<file path="src/rtl/comparator_iter.sv">
// Iterative magnitude comparator: walks the operands K bits per cycle, MSB-first, and stops at the
// first differing chunk. Signed mode flips the sign bit so that two's-complement order matches unsigned order.
module comparator_iter #(
  parameter int N = 32,
  parameter int K = 8
) (
  input  logic         clk,
  input  logic         rst,
  input  logic         start,
  input  logic [N-1:0] a,
  input  logic [N-1:0] b,
  input  logic         is_signed,
  input  logic [2:0]   op,
  output logic         busy,
  output logic         done,
  output logic         result,
  output logic         lt,
  output logic         eq,
  output logic         gt
);

  localparam int C  = N / K;
  localparam int IW = (C > 1) ? $clog2(C) : 1;
  localparam logic [IW-1:0] LAST = IW'(C - 1);

  generate
    if ((K < 1) || (K > N) || (N % K != 0)) begin : g_bad_width
      $error("comparator_iter: N must be a positive multiple of K");
    end
  endgenerate

  typedef enum logic [1:0] {IDLE, COMPARE, DONE} state_t;

  state_t        state;
  logic [N-1:0]  a_q, b_q;
  logic [2:0]    op_q;
  logic [IW-1:0] idx;
  logic [K-1:0]  ca, cb;
  logic          c_lt, c_gt;

  // Operands shift left after each equal chunk, so the live chunk is always the top K bits.
  assign ca   = a_q[N-1 -: K];
  assign cb   = b_q[N-1 -: K];
  assign c_lt = (ca < cb);
  assign c_gt = (ca > cb);

  function automatic logic apply_op(input logic [2:0] o, input logic l, input logic e, input logic g);
    case (o)
      3'b000:  apply_op = e;
      3'b001:  apply_op = !e;
      3'b010:  apply_op = l;
      3'b011:  apply_op = l | e;
      3'b100:  apply_op = g;
      3'b101:  apply_op = g | e;
      default: apply_op = 1'b0;
    endcase
  endfunction

  always_ff @(posedge clk or posedge rst) begin
    if (rst) begin
      state  <= IDLE;
      a_q    <= '0;
      b_q    <= '0;
      op_q   <= '0;
      idx    <= '0;
      busy   <= 1'b0;
      done   <= 1'b0;
      result <= 1'b0;
      lt     <= 1'b0;
      eq     <= 1'b0;
      gt     <= 1'b0;
    end else begin
      case (state)
        IDLE, DONE: begin
          done <= 1'b0;
          if (start) begin
            // Flipping the sign bit at capture is the chunk-0 MSB inversion done once.
            a_q         <= a;
            a_q[N-1]    <= a[N-1] ^ is_signed;
            b_q         <= b;
            b_q[N-1]    <= b[N-1] ^ is_signed;
            op_q        <= op;
            idx         <= '0;
            busy        <= 1'b1;
            result      <= 1'b0;
            lt          <= 1'b0;
            eq          <= 1'b0;
            gt          <= 1'b0;
            state       <= COMPARE;
          end else begin
            busy  <= 1'b0;
            state <= IDLE;
          end
        end
        COMPARE: begin
          if (c_lt || c_gt) begin
            lt     <= c_lt;
            gt     <= c_gt;
            result <= apply_op(op_q, c_lt, 1'b0, c_gt);
            done   <= 1'b1;
            busy   <= 1'b0;
            state  <= DONE;
          end else if (idx == LAST) begin
            eq     <= 1'b1;
            result <= apply_op(op_q, 1'b0, 1'b1, 1'b0);
            done   <= 1'b1;
            busy   <= 1'b0;
            state  <= DONE;
          end else begin
            idx <= idx + 1'b1;
            a_q <= a_q << K;
            b_q <= b_q << K;
          end
        end
        default: begin
          busy  <= 1'b0;
          done  <= 1'b0;
          state <= IDLE;
        end
      endcase
    end
  end

endmodule

</file>
<file path="config.mk">
export PLATFORM = asap7
export DESIGN_NAME = comparator_iter
export DESIGN_NICKNAME = d
export VERILOG_FILES = /design/src/rtl/comparator_iter.sv
export SDC_FILE = /design/constraint.sdc
export NUM_CORES = 1
export LEC_CHECK = 0
export BUFFER_PORTS_ARGS = -buffer_cell BUFx2_ASAP7_75t_R
export CAP_MARGIN = 5
export CORE_ASPECT_RATIO = 1.5
export CORE_MARGIN = 2
export CORE_UTILIZATION = 48
export CORNER = TC
export DETAILED_ROUTE_END_ITERATION = 8
export PLACE_DENSITY = 0.72
export SLEW_MARGIN = 20
export SYNTH_ARGS = -nofsm -noshare
export SYNTH_HDL_FRONTEND = slang
export SYNTH_SLANG_ARGS = --single-unit
</file>
<file path="constraint.sdc">
# times in ps, capacitances in fF
create_clock -name clk -period 334 [get_ports clk]
set_clock_uncertainty 5 [all_clocks]
set_input_delay 0 -clock clk [delete_from_list [all_inputs] [get_ports clk]]
set_output_delay 0 -clock clk [all_outputs]
set_load 2 [all_outputs]
</file>
==> results.ini, run 1 <==
[clock_network]
clkLatencyLatePin_ps = 63
clkSlewWorstSetupHoldPaths_ps = 25
numCtsBuffers = 9
cts.sinks = 75
cts_buffer_depth = 2
root_buffer = BUFx4
cts_tree = built
h-tree-depth = 3

[global_routing]
grt-ovfl-total = 0
grt_pass1_wl_um = 2030
groute.usage.overall = 0.0690
grt_max_degree = 93
grt_pass1_vias = 4274

[drt]
route.detailed.drc = 0
drtIter0Drc = 150
drt_wl_total_um = 1280
vias = 4620
wl_m2_um = 436
viasPerCell = 6.07
m3_length_um = 657
antenna_left = 0
m4WireLength_um = 106
dr.pass1.iters = 4
routedWlPerCell_um = 1.68

[synthesis]
ys_warn_count = 1
synth_cell_types = 30
yosys.area_share.simple = 0.121
synth_top_area_cell = DFFASRHQNx1
async_flop_share = 1.00
synth.top_cell.area_share = 0.503
synthAdderAreaFrac = 0.00232
synth_compound_area_frac = 0.278
synthCells = 359
synth_common_cells = DFFASRHQNx1 (75), NAND2x1 (55), OA211x2 (49)
synth-main-ff-cell = DFFASRHQNx1
netlist_area_sq_um = 56.5
ys_seq_area_frac = 0.503
syn_area_per_cell_sq_um = 0.157
yosysMostFrequentCell = DFFASRHQNx1
synth_xor_area_frac = 0.0289
synth_comb_area_leader = compound AO/OA/AOI/OAI gates
yosys_register_bits = 75
synthTopCellsByArea = DFFASRHQNx1 (50%), OA211x2 (10%), AOI21x1 (9.9%)

[floorplanning]
chipWidth_um = 12.9
dieArea_sq_um = 222
core.rowCount = 48
initial_utilization = 0.495
core_sq_um = 114
dieHeight_um = 17.3
pin_count = 77

[finish]
drive_above_1_share = 0.513
layout-area-overhead-vs-synth_pct = 42.7
final_cells = 761
nets = 731
antenna_cells = 0

[sta]
maxSlewViolCount = 0
fmax_mhz = 2980
tightest_slew_ps = 233
period_needed_ps = 335
hold_violations = 0
fin_crit_sh = 1.00
setup_ws_ps = -1.20
setup_viol = 1
maxSlewHeadroom = 0.272

[run]
maxCapViolations = 0

[place]
place_inst = 592
gp_congestion = 0.569
port_buffers = 76
dp_hpwl_um = 852

[critical_path]
startpoint_type = register
path_class = reg2reg
cp_max_fo = 49
critPathArrivalTime_ps = 371
cp_slowest_stage_delay_ps = 74
worstRegToRegCells = 7
crit_path_top_delay_cell = DFFASRHQNx1
crit_top_cell = OA211x2
cp_data_required_time_ps = 370
path_cells = XNOR2x1 -> OA211x2 -> AO31x2 -> NAND2x2 -> INVx6 -> OA211x2 -> AOI21x1
cp-end-kind = register

[pwr]
p_leak_nw = 53.2
peakVddDrop_mv = 7.45
p_total_mw = 1.53
power_density_mw_per_mm2 = 19000

[worst_hold_path]
hold_depth = 5
hp-class = in2reg

[status]
outcome = complete, but fails checks
violations = setup timing

==> final timing paths <==
check / slack, ps / endpoint / startpoint
setup / recovery: -1 / b_q[28]$_DFFE_PP0P_ / b_q[31]$_DFFE_PP0P_
hold / removal: 0.2 / op_q[1]$_DFFE_PP0P_ / op[1]
setup reg to reg: -1 / b_q[28]$_DFFE_PP0P_ / b_q[31]$_DFFE_PP0P_
hold reg to reg: 51 / a_q[21]$_DFFE_PP0P_ / a_q[21]$_DFFE_PP0P_
max in group asynchronous: 219 / b_q[8]$_DFFE_PP0P_ / rst
min in group asynchronous: 1 / idx[1]$_DFFE_PP0P_ / rst
==> final cells by class <==
class / instances / area, sq um
Tie cell: 75 / 3.28
Inverter: 36 / 1.66
Sequential cell: 75 / 28.4
Clock buffer: 16 / 1.97
Timing Repair Buffer: 242 / 18.2
Tap cell: 96 / 2.80
Multi-Input combinational cell: 221 / 24.3
Fill cell: 569 / 33.5
==> cells by family (layout without fill, tap and decap cells) <==
family	count (synthesis)	in the layout
compound gates	133	133
simple gates	77	77
flops	75	75
buf+inv	62	294
xor+xnor	10	10
fa+ha+maj	1	1
other cells	1	75
==> sequential cells by signal, summed over array words and instances (netlist names), 2 cells and up <==
register  count
b_q          32
a_q          32
op_q          3
idx           2
==> layer usage <==
layer / up-vias / track usage / share of wire
M1: 1777 / - / -
M2: 2518 / 0.139 / 0.34
M3: 254 / 0.144 / 0.51
M4: 71 / 0.0220 / 0.083
M5: 0 / 0.0311 / 0.060
M6: 0 / 0 / 0
M7: - / 0 / 0
==> per-stage QoR <==
step            util  hold slack (ps)  setup slack [ps]  setup TNS [ps]  cell area, sq um
2_1_floorplan      -             5.67              22.3               0              59.7
3_3_place_gp   0.590             22.4             -2.57           -21.8              67.3
3_5_place_dp   0.590             22.7             -6.25            -173              67.3
4_1_cts        0.686            -25.0              4.75               0              78.2
5_1_grt        0.706           -0.410             -6.11           -65.2              80.6
6_report       0.706            0.183             -1.20           -1.20              80.6
==> power breakdown <==
group | total, mW | internal (mW) | switching, mW
clock | 0.194 | 0.106 | 0.0872
sequential | 0.569 | 0.467 | 0.101
combinational | 0.769 | 0.373 | 0.396
==> critical path, delay by kind of cell (launching register included) <==
family	cells	cell delay, ps
buffers and inverters	1	22
AOI/OAI and AO/OA	4	143
DFF	1	74
xor gates and xnor gates	1	28
and+or+nand+nor	1	26
==> repair_timing <==
action | CTS | global route
setup buffers | 0 | 2
hold buffers | 122 | 29
gates resized for setup | 1 | 3
endpoints found under the hold margin | 101 | 22
setup endpoints to repair | 34 | 50
cloned | 0 | 0
pin swaps | 0 | 5
==> layout by cell type (no fill, tap or decap), types with 2 or more instances in the layout <==
cell and count:
AND2x2 6, AND3x1 4, AO21x1 6, AO31x2 2
AO32x1 17, AOI21x1 48, BUFx2 229, BUFx3 12
BUFx4 9, BUFx6f 2, BUFx8 4, DFFASRHQNx1 75
INVx1 34, NAND2x1 55, NOR2x1 3, OA211x2 49
OA21x2 6, OR2x2 5, OR3x1 2, TIEHIx1 75
XNOR2x1 2, XNOR2x2 5, XOR2x2 3
No activity file was read; power rests on OpenSTA's default activity.
==> inputs of run 2 (changes only) <==
Settings changed: ABC_AREA set to 1, PLACE_DENSITY 0.72 to 0.71.
==> run 2 against run 1 <==
Effect of this change:
- the run now ends clean
- fmax grew 4.0%
- combinational power grew 85%
- synthesized cell count grew 55%
- critical path type unchanged
==> results.ini, run 2 <==
[synthesis]
synth_compound_area_frac = 0.192  ; -0.0863
synthCells = 556  ; +55%
async_flop_share = 1.00  ; unchanged
synth_xor_area_frac = 0.0200  ; -0.00886
syn_area_per_cell_sq_um = 0.144  ; -8.5%
ys_warn_count = 1  ; unchanged
synthTopCellsByArea = DFFASRHQNx1 (36%), OAI21x1 (11%), NAND3x1 (10%)
synthAdderAreaFrac = 0  ; -0.00232
synth-main-ff-cell = DFFASRHQNx1
yosys_register_bits = 75  ; unchanged
ys_seq_area_frac = 0.355  ; -0.148
synth_comb_area_leader = simple AND/OR/NAND/NOR gates
synth_top_area_cell = DFFASRHQNx1
yosys.area_share.simple = 0.329  ; +0.209
netlist_area_sq_um = 80.0  ; +42%
synth.top_cell.area_share = 0.355  ; -0.148
synth_common_cells = DFFASRHQNx1 (75), OAI21x1 (75), INVx1 (57)
synth_cell_types = 26  ; -13%

[drt]
dr.pass1.iters = 3  ; -1
vias = 6011  ; +30%
antenna_left = 0  ; unchanged
drtIter0Drc = 89  ; -41%
route.detailed.drc = 0  ; unchanged
drt_wl_total_um = 1740  ; +36%
routedWlPerCell_um = 1.73  ; +3.1%
viasPerCell = 5.98  ; -1.6%

[floorplanning]
dieHeight_um = 19.8  ; +15%
chipWidth_um = 14.5  ; +13%
pin_count = 77  ; unchanged
initial_utilization = 0.496  ; +0.00105
core_sq_um = 161  ; +41%
dieArea_sq_um = 288  ; +30%
core.rowCount = 57  ; +19%

[critical_path]
cp_slowest_stage_delay_ps = 78  ; +3 ps
cp-end-kind = register
startpoint_type = register
crit_top_cell = NAND2x2
critPathArrivalTime_ps = 364  ; -7 ps
worstRegToRegCells = 10  ; +3
crit_path_top_delay_cell = DFFASRHQNx1
path_class = reg2reg
path_cells = INVx2 -> NOR2x1 -> NOR2x1 -> AND3x2 -> NAND2x2 -> NAND2x2 -> BUFx6f -> BUFx6f -> NAND3x1 -> NAND2x2
cp_max_fo = 13  ; -73%
cp_data_required_time_ps = 375  ; +6 ps

[sta]
rsz0062_at_grt = no
period_needed_ps = 322  ; -12.9 ps
whs_ps = 0.809  ; +0.627 ps
setup_viol = 0  ; -1
hold_violations = 0  ; unchanged
fmax_mhz = 3100  ; +4.0%
maxSlewHeadroom = 0.610  ; +0.338
fin_crit_sh = 0.965  ; -0.0386
tightest_slew_ps = 125  ; -108 ps
tns_ps = 0  ; +1.20 ps
maxSlewViolCount = 0  ; unchanged

[finish]
multi_input_area_sq_um = 43.3  ; +78%
antenna_cells = 0  ; unchanged
final_cell_mix = BUFx2 (253), OAI21x1 (75), DFFASRHQNx1 (75), TIEHIx1 (75), INVx1 (55)
reg_top3 = a_q: 32 flops, b_q: 32 flops, op_q: 3 flops
nets = 958  ; +31%
mostFrequentLayoutCell = BUFx2
layout-area-overhead-vs-synth_pct = 32.1
drive_above_1_share = 0.434  ; -0.0789
fill_cells = 837  ; +47%
seqCellArea_sq_um = 28.4  ; unchanged

[clock_network]
cts.sinks = 75  ; unchanged
clkLatencyLatePin_ps = 65  ; +2 ps
cts_tree = built
cts_buffer_depth = 2  ; unchanged
root_buffer = BUFx4
numCtsBuffers = 9  ; unchanged
h-tree-depth = 3  ; unchanged
clkSlewWorstSetupHoldPaths_ps = 24  ; about the same

[global_routing]
grt_max_degree = 51  ; -45%
grt-ovfl-total = 0  ; unchanged
grt_pass1_wl_um = 2790  ; +37%
groute.usage.overall = 0.0733  ; +0.00424
grt_pass1_vias = 5953  ; +39%

[worst_hold_path]
hold_depth = 6  ; +1
hp-class = in2reg

[pwr]
p_leak_nw = 71.8  ; +35%
power_density_mw_per_mm2 = 20100  ; +5.9%
peakVddDrop_mv = 11.9  ; +60%

[place]
gp_congestion = 0.541  ; -5.0%
port_buffers = 76  ; unchanged
dp_hpwl_um = 1180  ; +39%

[status]
outcome = completed

[run]
maxCapViolations = 0  ; unchanged

run 2: cell types whose count changed after synthesis, sizes merged, moves of 5 or more:
cell | previous run | this run
AOI21 | 48 | 10
AO32 | 17 | 0
NAND3 | 0 | 50
BUF | 26 | 38
NAND2 | 56 | 88
OR2 | 5 | 0
AND3 | 4 | 35
OA211 | 49 | 0
INV | 36 | 67
AO21 | 6 | 53
OAI21 | 0 | 75
NOR2 | 3 | 44
run 2: area by class of cell:
cell class | count | area share
Multi-Input combinational cell | 374 | 0.410
Sequential cell | 75 | 0.269
Timing Repair Buffer | 282 | 0.205
Inverter | 68 | 0.0337
Tap cell | 114 | 0.0315
Tie cell | 75 | 0.0310
Clock buffer | 12 | 0.0145
Clock inverter | 4 | 0.00331
Timing Repair inverter | 2 | 0.00235
run 2: routing by layer:
layer / part of all wire / wire (um) / track usage
M7: 0 / 0 / 0
M5: 0.048 / 84 / 0.0254
M3: 0.57 / 991 / 0.172
M2: 0.31 / 536 / 0.135
M6: 0 / 0 / 0
M4: 0.074 / 129 / 0.0193
run 2: worst max-delay path, delay by kind of cell, from the launching register on:
family                 cells  cell delay, ps
AND/OR/NAND/NOR            7             136
buffers and inverters      3              79
flip-flops                 1              78
run 2: through the flow:
step	std cells	total power, mW	setup slack, ps	instance area (sq um)	util
floorplan	630	1.80	25.8	83.2	-
global placement	805	1.85	9.04	90.1	0.559
detailed placement	805	1.87	0.143	90.1	0.559
CTS	987	2.10	1.38	104	0.646
global route	1006	2.21	1.96	106	0.656
finish	1006	2.13	11.7	106	0.656
run 2: worst paths after layout:
kind	endpoint	slack (ps)	from
worst max-delay path	b_q[14]$_DFFE_PP0P_	12	a_q[25]$_DFFE_PP0P_
worst min-delay path	a_q[1]$_DFFE_PP0P_	0.8	a[1]
worst max register to register	b_q[14]$_DFFE_PP0P_	12	a_q[25]$_DFFE_PP0P_
worst min register to register	a_q[2]$_DFFE_PP0P_	52	a_q[2]$_DFFE_PP0P_
max in group asynchronous	b_q[20]$_DFFE_PP0P_	223	rst
min in group asynchronous	b_q[23]$_DFFE_PP0P_	10	rst
run 2: power by group:
group          leakage, nW  switching, mW  total (mW)  internal (mW)
combinational         56.8          0.872        1.42          0.544
sequential            12.6         0.0813       0.517          0.436
clock                 2.40          0.102       0.194         0.0919
run 2: logic make-up (layout without fill, tap and decap cells):
logic type / Yosys count / count (layout)
AO/OA/AOI/OAI: 144 / 144
buffers and inverters: 106 / 368
flip-flops: 75 / 75
other: 1 / 75
XOR/XNOR: 10 / 10
AND/OR/NAND/NOR: 220 / 220
run 2: timing repair:
action	4_1_cts	5_1_grt
resized for setup	0	5
hold buffers	165	12
hold endpoints to repair	99	13
setup buffers	1	5
endpoints found under the setup margin	1	50
cloned	0	2
pin swaps	0	0
